$ cat config.mk
export PLATFORM = asap7
export DESIGN_NAME = mem_port_arbiter
export DESIGN_NICKNAME = d
export VERILOG_FILES = /design/src/rtl/mem_port_arbiter.sv
export SDC_FILE = /design/constraint.sdc
export NUM_CORES = 1
export LEC_CHECK = 0
export BUFFER_PORTS_ARGS = -buffer_cell BUFx2_ASAP7_75t_R
export CORE_AREA = 1 1 13.6 26.2
export CORNER = BC
export DETAILED_ROUTE_END_ITERATION = 8
export DIE_AREA = 0 0 14.6 27.2
export GPL_TIMING_DRIVEN = 0
export PLACE_DENSITY = 0.64
export SKIP_CTS_REPAIR_TIMING = 1
export SYNTH_ARGS = -nofsm -noshare
export SYNTH_HDL_FRONTEND = slang
export SYNTH_SLANG_ARGS = --single-unit
$ cat constraint.sdc
# times in ps, capacitances in fF
create_clock -name clk -period 280 [get_ports clk]
set_input_delay 56 -clock clk [delete_from_list [all_inputs] [get_ports clk]]
set_output_delay 56 -clock clk [all_outputs]
set_load 2 [all_outputs]
$ cat src/rtl/mem_port_arbiter.sv
// Two-port round-robin arbiter in front of a single-cycle-latency word memory.
// Port 0 is the CPU core port and port 1 is a DMA/debug master. Each access
// takes three cycles: the arbitration decision, the memory strobe, and the
// response. Memory-side outputs and the ready pulses come from registers, so
// no combinational path runs from a request input to the memory strobe.
//
// state | meaning
// ------+----------------------------------------------------------------
// IDLE  | no access in flight; arbitrate on the incoming requests
// ISSUE | mem_en high for this single cycle with the latched command
// RESP  | mem_rdata valid; routed to the owner, ready pulses if still held
module mem_port_arbiter #(
   parameter int ADDR_W = 32,
   parameter int XLEN   = 32
) (
   input  logic              clk,
   input  logic              rst,

   input  logic              p0_req,
   input  logic              p0_we,
   input  logic [ADDR_W-1:0] p0_addr,
   input  logic [XLEN-1:0]   p0_wdata,
   output logic [XLEN-1:0]   p0_rdata,
   output logic              p0_ready,

   input  logic              p1_req,
   input  logic              p1_we,
   input  logic [ADDR_W-1:0] p1_addr,
   input  logic [XLEN-1:0]   p1_wdata,
   output logic [XLEN-1:0]   p1_rdata,
   output logic              p1_ready,

   output logic              mem_en,
   output logic              mem_we,
   output logic [ADDR_W-1:0] mem_addr,
   output logic [XLEN-1:0]   mem_wdata,
   input  logic [XLEN-1:0]   mem_rdata,

   output logic [1:0]        grant,
   output logic              busy
);

   typedef enum logic [1:0] {
      IDLE  = 2'd0,
      ISSUE = 2'd1,
      RESP  = 2'd2
   } state_t;

   state_t            state;
   logic              rr_ptr;     // port that wins the next tie
   logic              owner;      // port holding the current access
   logic              pick;       // port chosen if a grant happens this cycle
   logic [XLEN-1:0]   hold0;      // last response delivered to port 0
   logic [XLEN-1:0]   hold1;      // last response delivered to port 1

   // Arbitration choice: a lone requester wins, a tie goes to rr_ptr.
   always_comb begin
      pick = p1_req;
      if (p0_req && p1_req)
         pick = rr_ptr;
   end

   // Access sequencer: grant, strobe memory once, then deliver the response.
   always_ff @(posedge clk) begin
      if (rst) begin
         state     <= IDLE;
         rr_ptr    <= 1'b0;
         owner     <= 1'b0;
         grant     <= 2'b00;
         mem_en    <= 1'b0;
         mem_we    <= 1'b0;
         mem_addr  <= '0;
         mem_wdata <= '0;
         p0_ready  <= 1'b0;
         p1_ready  <= 1'b0;
         hold0     <= '0;
         hold1     <= '0;
      end else begin
         p0_ready <= 1'b0;
         p1_ready <= 1'b0;
         case (state)
            IDLE: begin
               if (p0_req || p1_req) begin
                  owner  <= pick;
                  grant  <= pick ? 2'b10 : 2'b01;
                  mem_en <= 1'b1;
                  if (pick) begin
                     mem_we    <= p1_we;
                     mem_addr  <= p1_addr;
                     mem_wdata <= p1_wdata;
                  end else begin
                     mem_we    <= p0_we;
                     mem_addr  <= p0_addr;
                     mem_wdata <= p0_wdata;
                  end
                  state <= ISSUE;
               end
            end
            ISSUE: begin
               // mem_addr/mem_wdata keep the command; only the strobes drop.
               mem_en <= 1'b0;
               mem_we <= 1'b0;
               // An owner that let go of req during the access gets no pulse.
               if (owner)
                  p1_ready <= p1_req;
               else
                  p0_ready <= p0_req;
               state <= RESP;
            end
            RESP: begin
               if (owner)
                  hold1 <= mem_rdata;
               else
                  hold0 <= mem_rdata;
               rr_ptr <= ~owner;
               grant  <= 2'b00;
               state  <= IDLE;
            end
            default: begin
               state <= IDLE;
               grant <= 2'b00;
            end
         endcase
      end
   end

   assign busy = (state != IDLE);

   // The owner sees mem_rdata live during RESP; otherwise each port keeps its last value.
   assign p0_rdata = (state == RESP && !owner) ? mem_rdata : hold0;
   assign p1_rdata = (state == RESP &&  owner) ? mem_rdata : hold1;

endmodule

Yosys cells after proc, flatten, opt, wreduce, memory -nomap -nowiden:

Cells that the tools add are included.

* register bits after elaboration: 138
* input port bits: 166
* output and inout bits: 135

* equal/unequal tests: 3
* multiplexer cells: 15
* bitwise logic cells: 2
* reductions and logical operators: 15

Operators with widths (number)
* two-way mux 32 bit: 4
* AND reduction 2 bit: 5
* case mux 2 bit (2 select lines): 2
* two-way mux 2 bit: 3
* OR reduction 3 bit: 2
* two-way mux 1 bit: 4
* case mux 1 bit (2 select lines): 2
* nonzero test 2 bit: 2
* logical AND 1 bit: 3
* equality test 2 x 1 -> 1 bit, second input constant: 1
* equality test 2 bit, second input constant: 1
* zero test 2 bit: 1
* != test 2 bit, second input constant: 1
* NOT 1 bit: 2
* zero test 1 bit: 1
* logical OR 1 bit: 1

Depth between registers and ports, before layout:

Gate-level depths: netlist of run 1.

* depth in word-level cells: 5
* gate-level depth with buffers: 7

Worst setup path after synthesis of run 1:

No wires, ideal clock.

* path type: reg-to-output
* from: reg state[0]
* to: out p1_rdata[0]
* arrival time: 170.2 ps
* data required time: 224.0 ps
* setup slack: 53.8 ps
* stages on the path, launching flop included: 7
* cells stage by stage: DFFHQNx1 > INVx1 > OR3x1 > BUFx2 > BUFx2 > BUFx3 > OA21x2

* cells in the longest elaborated chain, start to end: 3

Ends and longest elaborated chain
* start: declaration: RTL line 49 `state_t state;`
* start signal: assignment: RTL line 66 `state <= IDLE;`
* start signal: assignment: RTL line 96 `state <= ISSUE;`
* start signal: assignment: RTL line 108 `state <= RESP;`
* equality test 2 bit: RTL line 131 `assign p1_rdata = (state == RESP && owner) ? mem_rdata : hold1;`
* logical AND 1 bit: RTL line 131
* two-way mux 32 bit: RTL line 131
* end: declaration: RTL line 30 `output logic [XLEN-1:0] p1_rdata,`

Every way passes these cells.

Final worst setup path of run 1:

* from: reg state[0]
* to: out p1_rdata[28]

The elaborated chain is that of the path after synthesis.

==> impl_metrics.py, run 1 <==
metrics = {
    "routing": {
        "wl_m2_um": 1110,
        "drt_iter0_drc": 156,
        "wl_m3_um": 1050,
        "via_per_inst": 6.33,
        "via_count": 7447,
        "drcViolationCount": 0,
        "drtAntennaViolNets": 0,
        "drt_pass1_iterations": 4,
        "totalWireLength_um": 2620,
        "routedWlPerCell_um": 2.23,
        "wl_m4_um": 391,
    },
    "clock_tree": {
        "htreeDepth": 4,
        "cts_root_buffer": "BUFx8",
        "clk_pin_slew_ps": 10,
        "numCtsBuffers": 17,
        "clock_sinks": 138,
        "clk_latency_ps": 59,
        "cts_tree": "built",
        "ctsLongestPathBuffers": 2,
    },
    "pwr": {
        "clkPwrFrac": 0.473,
        "peakVddDrop_v": 0.00616,
        "power_frac_seq": 0.342,
        "leakagePower_nw": 87.9,
        "p_sw_mw": 0.585,
        "powerDensity_nw_per_um2": 18300,
        "switching_share": 0.239,
        "p_comb_frac": 0.185,
        "intPower_mw": 1.86,
    },
    "worst_setup_path": {
        "crit_family": "buffers and inverters",
        "critPathSlowestCell": "DFFHQNx1",
        "crit_chain": "INVx2 -> OR3x2 -> BUFx6f -> BUFx6f -> OA21x2 -> BUFx2",
        "path_common_cell": "BUFx6f",
        "critPathCaptureType": "output port",
        "slowest_delay_ps": 45,
        "start_kind": "flop",
        "arrival_ps": 230,
        "crit_buf_inv": 4,
        "cp_max_fo": 10,
        "cp.required_ps": 224,
        "critical_path_class": "reg2out",
    },
    "synthesis": {
        "avgSynthCellArea_um2": 0.142,
        "synth_fp_nets": 817,
        "yosysUniqueCellTypes": 22,
        "ys_seq_elements": 138,
        "ys_warn_count": 1,
        "synth_seq_area_share": 0.434,
        "syn_inst": 651,
        "synth_area_um2": 92.6,
    },
    "run_status": {
        "outcome": "finished with violations",
        "violations": "setup timing",
    },
    "layout": {
        "final_common_cell": "BUFx2",
        "diodes": 0,
        "final_util": 0.424,
        "layout_common_cells": "BUFx2 (298), DFFHQNx1 (138), INVx1 (76), OA21x2 (63), BUFx3 (46)",
        "multi_input_area_um2": 45.8,
        "area_delta_synth_final_pct": 44.1,
        "finalNetCount": 1143,
        "drive_above_1_share": 0.629,
        "final-seq-area_um2": 40.2,
        "fill_cells": 1478,
    },
    "floorplanning": {
        "initial_core_util": 0.294,
        "die_w_um": 14.6,
        "dieArea_um2": 397,
        "core_um2": 315,
        "die_h_um": 27.2,
        "num_rows": 93,
        "ioPinCount": 301,
    },
    "timing": {
        "relSlewSlack": 0.843,
        "setup_slack_ps": -6.46,
        "rsz0062_at_grt": "true",
        "final_max_slew_viol_count": 0,
        "timing.final.crit_share": 1.02,
        "setup_viol": 61,
        "min_period_ps": 286,
        "hold_viol": 0,
        "worst_pin_slew_ps": 50.1,
        "max_freq_ghz": 3.49,
        "finalSetupTns_ps": -243,
        "fin_skew_ps": 4.52,
    },
    "global_route": {
        "grt_start_max_net_pins": 17,
        "grt_pass1_vias": 7182,
        "grt_pass1_wl_um": 3910,
        "grt_overflow": 0,
        "track_usage": 0.0787,
    },
    "flow_run": {
        "max_cap_violations": 0,
    },
    "placed_design": {
        "dpl.hpwl_um": 2030,
        "port_buffers": 299,
        "gp_congestion": 0.592,
    },
    "min_path": {
        "min-delay-path-class": "in2reg",
    },
}
-- layout make-up --
class	instances	share of cell area
inverters	77	0.0253
plain buffers	58	0.0489
clock inverters	4	0.00426
well taps	186	0.0406
repair buffers	308	0.178
clock buffers	28	0.0585
multi-input cells	377	0.343
flip-flops and latches	138	0.301
-- per-stage QoR --
stage / power, mW / cells / worst slack [ps] / hold slack [ps] / area, um^2
floorplan: 1.13 / 651 / 53.8 / 37.6 / 92.6
global placement: 1.28 / 1136 / 23.4 / 39.5 / 120
detailed placement: 1.28 / 1136 / 22.7 / 40.3 / 120
CTS: 2.44 / 1168 / -39.1 / 12.5 / 128
global route: 2.51 / 1176 / -14.3 / 11.0 / 134
finish: 2.45 / 1176 / -6.46 / 13.9 / 134
-- worst reg2reg max path, delay by kind of cell (launching register included) --
kind / cells / stage delay [ps]
and+or+nand+nor: 2 / 32
buffers and inverters: 3 / 57
DFF: 1 / 37
AOI/OAI and AO/OA: 2 / 61
-- registers in the layout, indices dropped and copies added (netlist names) --
| register | cells |
|---|---|
| hold0 | 32 |
| mem_wdata | 32 |
| hold1 | 32 |
| state | 2 |
| mem_addr | 32 |
| p0_ready | 1 |
| p1_ready | 1 |
| mem_en | 1 |
| grant | 2 |
| owner | 1 |
| rr_ptr | 1 |
| mem_we | 1 |
-- cells in the mapped netlist --
master	instances	area [um^2]
AO32x1	1	0.117
NOR2x1	34	2.97
AND2x4	21	3.06
AO221x1	1	0.146
BUFx6f	4	0.583
AO222x2	35	6.12
AOI21x1	32	3.73
NAND2x1	35	3.06
OR3x1	2	0.175
OAI21x1	2	0.233
DFFHQNx1	138	40.2
INVx1	77	3.37
BUFx2	45	3.28
AND3x1	7	0.612
OA211x2	33	3.85
AND2x2	45	3.94
OA21x2	63	6.43
AOI211x1	32	5.60
BUFx3	10	0.875
AO21x1	4	0.350
OR2x2	1	0.0875
AO22x1	29	3.81
-- logic make-up (layout without fill, tap and decap cells) --
| group | count (synthesis) | count (layout) | synth area share |
|---|---|---|---|
| AOI/OAI and AO/OA | 232 | 232 | 0.328 |
| and+or+nand+nor | 145 | 145 | 0.150 |
| DFF | 138 | 138 | 0.434 |
| buffers and inverters | 136 | 475 | 0.0875 |
-- worst paths after layout --
check           start            end  slack (ps)  cells after the start
max reg2reg  state[1]  mem_wdata[23]          87                      7
min            p0_req       p0_ready          14                      2
max          state[0]   p1_rdata[28]          -6                      6
min reg2reg     owner       p0_ready          37                      1
-- layer usage --
| layer | vias up | part of all wire | global-route usage |
|---|---|---|---|
| M7 | - | 0 | 0 |
| M6 | 0 | 0 | 0 |
| M5 | 0 | 0.026 | 0.0168 |
| M4 | 81 | 0.15 | 0.0487 |
| M3 | 553 | 0.40 | 0.132 |
| M2 | 3889 | 0.42 | 0.194 |
| M1 | 2924 | - | - |
-- power groups by stage --
stage | combinational [mW] | clock [mW] | sequential, mW
6_report | 0.453 | 1.16 | 0.837
5_1_grt | 0.474 | 1.20 | 0.838
4_1_cts | 0.425 | 1.18 | 0.837
3_5_place_dp | 0.423 | 0 | 0.856
3_3_place_gp | 0.422 | 0 | 0.856
2_1_floorplan | 0.272 | 0 | 0.855
Power figures use the tool's default switching activity.
==> run 2: changes to the inputs <==
==> config.mk (replaced) <==
export PLATFORM = asap7
export DESIGN_NAME = mem_port_arbiter
export DESIGN_NICKNAME = d
export VERILOG_FILES = /design/src/rtl/mem_port_arbiter.sv
export SDC_FILE = /design/constraint.sdc
export NUM_CORES = 1
export LEC_CHECK = 0
export ABC_AREA = 1
export BUFFER_PORTS_ARGS = -buffer_cell BUFx2_ASAP7_75t_R
export CORE_AREA = 1 1 15.5 30
export CORNER = BC
export DETAILED_ROUTE_END_ITERATION = 8
export DIE_AREA = 0 0 16.5 31
export GPL_TIMING_DRIVEN = 0
export PLACE_DENSITY = 0.62
export SKIP_CTS_REPAIR_TIMING = 1
export SLEW_MARGIN = 10
export SYNTH_ARGS = -nofsm -noshare
export SYNTH_HDL_FRONTEND = slang
export SYNTH_SLANG_ARGS = --single-unit
==> run 2 against run 1 <==
Effect of this change: the run still ends with setup timing unresolved; non-clock buffer count is 49 higher; worst hold slack worse by 2.6 ps; core utilization is 2.8 points lower; clock skew is 3.7 ps higher.
==> impl_metrics.py, run 2 <==
metrics = {
    "run_status": {
        "outcome": "finished with violations",
        "violations": "setup timing",
    },
    "timing": {
        "setup_slack_ps": -3.81,
        "setup_viol": 42,
        "whs_ps": 11.3,
        "rsz0062_at_grt": "true",
        "timing.final.crit_share": 1.01,
        "hold_viol": 0,
        "max_freq_ghz": 3.52,
        "final_max_slew_viol_count": 0,
        "relSlewSlack": 0.807,
        "worst_pin_slew_ps": 61.8,
        "fin_skew_ps": 8.18,
        "min_period_ps": 284,
    },
    "floorplanning": {
        "dieArea_um2": 512,
        "num_rows": 107,
        "die_w_um": 16.5,
        "core_um2": 418,
        "initial_core_util": 0.294,
        "ioPinCount": 301,
        "die_h_um": 31,
    },
    "worst_setup_path": {
        "critPathLaunch": "state[1]",
        "cp_max_fo": 8,
        "reg2reg_slack_ps": 88,
        "cp.required_ps": 224,
        "timing.rr.end": "mem_addr[23]",
        "crit_chain": "INVx2 -> AND3x1 -> BUFx6f -> BUFx6f -> NAND2x1 -> NAND2x1 -> BUFx2",
        "start_kind": "flop",
        "slowest_delay_ps": 51,
        "critPathSlowestCell": "DFFHQNx2",
        "r2r_start": "state[1]",
        "critPathCaptureType": "output port",
        "r2r_cells": 8,
        "critical_path_class": "reg2out",
        "arrival_ps": 228,
    },
    "layout": {
        "diodes": 0,
        "finalNetCount": 1550,
        "layout_common_cells": "BUFx2 (336), INVx1 (199), AOI21x1 (195), NAND2x1 (184), DFFHQNx1 (136)",
        "area_delta_synth_final_pct": 34.9,
        "stdcell_count": 1611,
        "final_common_cell": "BUFx2",
        "drive_above_1_share": 0.343,
    },
    "flow_run": {
        "max_cap_violations": 0,
    },
    "synthesis": {
        "ys_top_cells_by_area": "DFFHQNx1 (33%), AOI21x1 (19%), NAND2x1 (14%)",
        "synth_seq_area_share": 0.328,
        "ys_seq_elements": 138,
        "synth_common_cells": "INVx1 (201), NAND2x1 (200), AOI21x1 (195)",
        "yosysUniqueCellTypes": 19,
        "syn_inst": 1036,
        "synth_fp_nets": 1202,
        "ys_warn_count": 1,
        "async_flop_share": 0,
        "synth_top_area_cell": "DFFHQNx1",
        "synth_most_common_cell": "INVx1",
        "synth_ff_type": "DFFHQNx1",
        "synth_area_um2": 123,
        "synth_top_area_frac": 0.328,
        "avgSynthCellArea_um2": 0.119,
    },
    "routing": {
        "drt_iter0_drc": 104,
        "drt_pass1_iterations": 4,
        "routedWlPerCell_um": 2.21,
        "drcViolationCount": 0,
        "wl_m3_um": 1780,
        "wl_m4_um": 390,
        "wl_m2_um": 1230,
        "via_per_inst": 6.14,
        "totalWireLength_um": 3560,
        "drtAntennaViolNets": 0,
        "highest_layer": "M5",
        "via_count": 9893,
    },
    "placed_design": {
        "place_inst": 1548,
        "gp_congestion": 0.551,
        "dpl.hpwl_um": 2790,
        "port_buffers": 298,
    },
    "clock_tree": {
        "clk_pin_slew_ps": 12,
        "ctsLongestPathBuffers": 2,
        "clock_sinks": 138,
        "htreeDepth": 4,
        "cts_tree": "built",
        "clk_latency_ps": 63,
        "cts_root_buffer": "BUFx8",
        "numCtsBuffers": 17,
    },
    "pwr": {
        "powerDensity_nw_per_um2": 14800,
        "switching_share": 0.324,
        "peakVddDrop_v": 0.00579,
        "p_comb_frac": 0.225,
        "power_frac_seq": 0.333,
        "leakagePower_nw": 94.9,
        "design_power_total_mw": 2.46,
        "intPower_mw": 1.66,
        "clkPwrFrac": 0.442,
        "p_sw_mw": 0.798,
    },
    "global_route": {
        "track_usage": 0.0836,
        "grt_pass1_vias": 9807,
        "grt_pass1_wl_um": 5250,
        "grt_overflow": 0,
        "grt_start_max_net_pins": 17,
    },
    "min_path": {
        "min_from": "p1_we",
        "holdPathStages": 3,
        "min-delay-path-class": "in2reg",
        "hold_end": "mem_we",
    },
}
[run 2: cell types whose count changed after synthesis, sizes merged, moves of 32 or more]
cell,delta
OA211,-33
AO21,+63
AOI211,+32
AO222,-35
INV,+127
OA21,-61
AOI21,+163
OAI21,+63
AND2,-66
NAND2,+166
[run 2: cell type report]
class	count	area, um^2
Buffer	86	8.44
Clock buffer	18	5.74
Clock inverter	14	3.15
Fill cell	2186	252
Inverter	204	9.05
Multi-Input combinational cell	608	67.7
Sequential cell	138	40.3
Tap cell	214	6.24
Timing Repair Buffer	329	25.2
[run 2: per-layer routing]
| layer | global-route usage | up-vias |
|---|---|---|
| M3 | 0.171 | 499 |
| M2 | 0.163 | 5242 |
| M4 | 0.0438 | 164 |
| M5 | 0.0298 | 0 |
| M1 | - | 3988 |
| M6 | 0 | 0 |
| M7 | 0 | - |
[run 2: critical path, delay by kind of cell (launching register included)]
family,cells,cell delay [ps]
buffers and inverters,4,64
AND/OR/NAND/NOR,3,42
flip-flops,1,51
[run 2: cells by family (layout without fill, tap and decap cells)]
logic type,Yosys count,after routing,synth area share
and+or+nand+nor,215,215,0.155
buffers and inverters,290,651,0.130
AOI/OAI and AO/OA,393,393,0.387
DFF,138,138,0.328
[run 2: stage by stage]
step,setup TNS (ps),utilization,setup WS [ps],cell area [um^2]
6_report,-70.3,0.396,-3.81,166
2_1_floorplan,0,-,67.6,123
5_1_grt,-673,0.396,-14.4,166
3_5_place_dp,0,0.361,32.5,151
4_1_cts,-1849,0.382,-33.9,160
3_3_place_gp,0,0.361,32.3,151
[run 2: worst max path at each step]
stage / slack [ps] / to
5_1_grt: -14 / p0_rdata[16]
6_report: -4 / p0_rdata[16]
3_3_place_gp: 32 / p1_rdata[14]
3_5_place_dp: 32 / p1_rdata[14]
2_1_floorplan: 68 / p0_rdata[10]
4_1_cts: -34 / p1_rdata[14]
[run 2: power groups by stage]
stage / clock network, mW / logic [mW] / registers, mW
after floorplan: 0 / 0.370 / 0.840
after global placement: 0 / 0.529 / 0.841
after detailed placement: 0 / 0.530 / 0.841
after CTS: 1.10 / 0.532 / 0.819
after global routing: 1.13 / 0.581 / 0.819
final: 1.09 / 0.553 / 0.819
==> run 3: changes to the inputs <==
==> constraint.sdc (replaced) <==
# times in ps, capacitances in fF
create_clock -name clk -period 360 [get_ports clk]
set_input_delay 72 -clock clk [delete_from_list [all_inputs] [get_ports clk]]
set_output_delay 72 -clock clk [all_outputs]
set_load 2 [all_outputs]
==> run 3 against run 2 <==
Effect of this change: the flow now finishes without violations; first-iteration DRC count decreased by 1.9%; critical path depth unchanged; sequential power decreased by 22%; non-clock buffer count decreased by 31; core utilization decreased by 1.4 points; critical path type unchanged; critical endpoint is now p0_rdata[8]; largest cell class unchanged.
==> impl_metrics.py, run 3 (synthesis gave the netlist of run 2 again) <==
metrics = {
    "placed_design": {
        "placed_cell_area_um2": 151,
        "port_buffers": 298,
        "gp_congestion": 0.551,
        "dpl.hpwl_um": 2790,
    },
    "routing": {
        "via_count": 9640,
        "highest_layer": "M5",
        "drcViolationCount": 0,
        "wl_m4_um": 382,
        "via_per_inst": 6.10,
        "totalWireLength_um": 3490,
        "wl_m3_um": 1730,
        "routedWlPerCell_um": 2.21,
        "drt_iter0_drc": 102,
        "drtAntennaViolNets": 0,
        "drt_pass1_iterations": 4,
        "wl_m2_um": 1220,
    },
    "clock_tree": {
        "numCtsBuffers": 17,
        "clock_sinks": 138,
        "htreeDepth": 4,
        "cts_tree": "built",
        "ctsLongestPathBuffers": 2,
        "clk_latency_ps": 63,
        "cts_root_buffer": "BUFx8",
        "clk_pin_slew_ps": 12,
    },
    "timing": {
        "worst_pin_slew_ps": 62.1,
        "rsz0062_at_grt": "false",
        "timing.final.crit_share": 0.915,
        "relSlewSlack": 0.806,
        "min_period_ps": 329,
        "max_freq_ghz": 3.04,
        "finalSetupTns_ps": 0,
        "final_max_slew_viol_count": 0,
        "hold_viol": 0,
        "fin_skew_ps": 8.12,
        "setup_viol": 0,
    },
    "layout": {
        "drive_above_1_share": 0.311,
        "fill_cells": 2178,
        "diodes": 0,
        "finalNetCount": 1519,
        "final_common_cell": "BUFx2",
        "design_area_um2": 160,
        "final_util": 0.382,
        "area_delta_synth_final_pct": 30.0,
        "layout_common_cells": "BUFx2 (361), INVx1 (201), NAND2x1 (200), AOI21x1 (195), DFFHQNx1 (138)",
    },
    "global_route": {
        "grt_overflow": 0,
        "track_usage": 0.0836,
        "grt_start_max_net_pins": 17,
        "grt_pass1_vias": 9807,
        "grt_pass1_wl_um": 5250,
    },
    "worst_setup_path": {
        "cp_max_fo": 10,
        "reg2reg_slack_ps": 167,
        "arrival_ps": 257,
        "start_kind": "flop",
        "slowest_delay_ps": 51,
        "timing.rr.end": "hold0[10]",
        "critical_path_class": "reg2out",
        "crit_family": "buffers and inverters",
        "r2r_cells": 6,
        "critPathCaptureType": "output port",
        "crit_buf_inv": 4,
        "critPathLaunch": "state[1]",
        "r2r_start": "state[1]",
        "cp.required_ps": 288,
        "critPathSlowestCell": "DFFHQNx1",
        "crit_chain": "INVx1 -> AND3x1 -> BUFx3 -> BUFx2 -> NAND2x1 -> NAND2x1 -> BUFx2",
    },
    "floorplanning": {
        "ioPinCount": 301,
        "core_um2": 418,
        "die_w_um": 16.5,
        "num_rows": 107,
        "die_h_um": 31,
        "initial_core_util": 0.294,
        "dieArea_um2": 512,
    },
    "min_path": {
        "min_from": "p1_we",
        "holdPathStages": 3,
        "min-delay-path-class": "in2reg",
        "hold_end": "mem_we",
    },
    "pwr": {
        "design_power_total_mw": 1.89,
        "leakagePower_nw": 86.5,
        "peakVddDrop_v": 0.00451,
        "powerDensity_nw_per_um2": 11800,
    },
    "flow_run": {
        "max_cap_violations": 0,
    },
    "run_status": {
        "outcome": "completed",
    },
}
-- run 3: cell count changes in the layout (fill, tap and decap cells not counted), sizes merged --
cell  previous run  this run
BUF            433       402
-- run 3: routing by layer --
| metal | vias up | GRT usage |
|---|---|---|
| M7 | - | 0 |
| M6 | 0 | 0 |
| M5 | 0 | 0.0298 |
| M4 | 169 | 0.0438 |
| M3 | 486 | 0.171 |
| M2 | 5059 | 0.163 |
| M1 | 3926 | - |
-- run 3: layout make-up --
| class | count | area, um^2 | share of cell area |
|---|---|---|---|
| flip-flops and latches | 138 | 40.2 | 0.252 |
| plain buffers | 86 | 7.01 | 0.0439 |
| well taps | 214 | 6.24 | 0.0391 |
| multi-input cells | 608 | 66.6 | 0.417 |
| repair buffers | 298 | 21.7 | 0.136 |
| clock buffers | 18 | 5.74 | 0.0360 |
| inverters | 204 | 8.97 | 0.0561 |
| clock inverters | 14 | 3.15 | 0.0197 |
-- run 3: where the power goes --
part	total, mW	internal (mW)	switching (mW)
clock	0.846	0.500	0.346
combinational	0.408	0.151	0.257
sequential	0.637	0.626	0.0104
total	1.89	1.28	0.614
-- run 3: worst max-delay path by stage --
stage | endpoint | slack [ps] | cells past startpoint
finish | p0_rdata[8] | 31 | 7
global route | p0_rdata[16] | 17 | 7
floorplan | p0_rdata[10] | 132 | 6
CTS | p1_rdata[14] | 30 | 7
global placement | p1_rdata[14] | 96 | 7
detailed placement | p1_rdata[14] | 96 | 7
-- run 3: worst register-to-register path, stage delays in order, from the launching register on --
cell,delay (ps)
DFFHQNx1,51
INVx1,20
AND3x1,21
BUFx3,18
BUFx2,33
NAND2x1,21
AOI21x1,11
-- run 3: metrics by stage --
stage,instances,setup slack [ps],hold WS (ps)
after floorplan,1036,132,44.6
after global placement,1548,96.3,45.3
after detailed placement,1548,96.5,45.7
after CTS,1580,30.1,22.2
after global routing,1580,17.3,24.4
final,1580,30.6,27.3
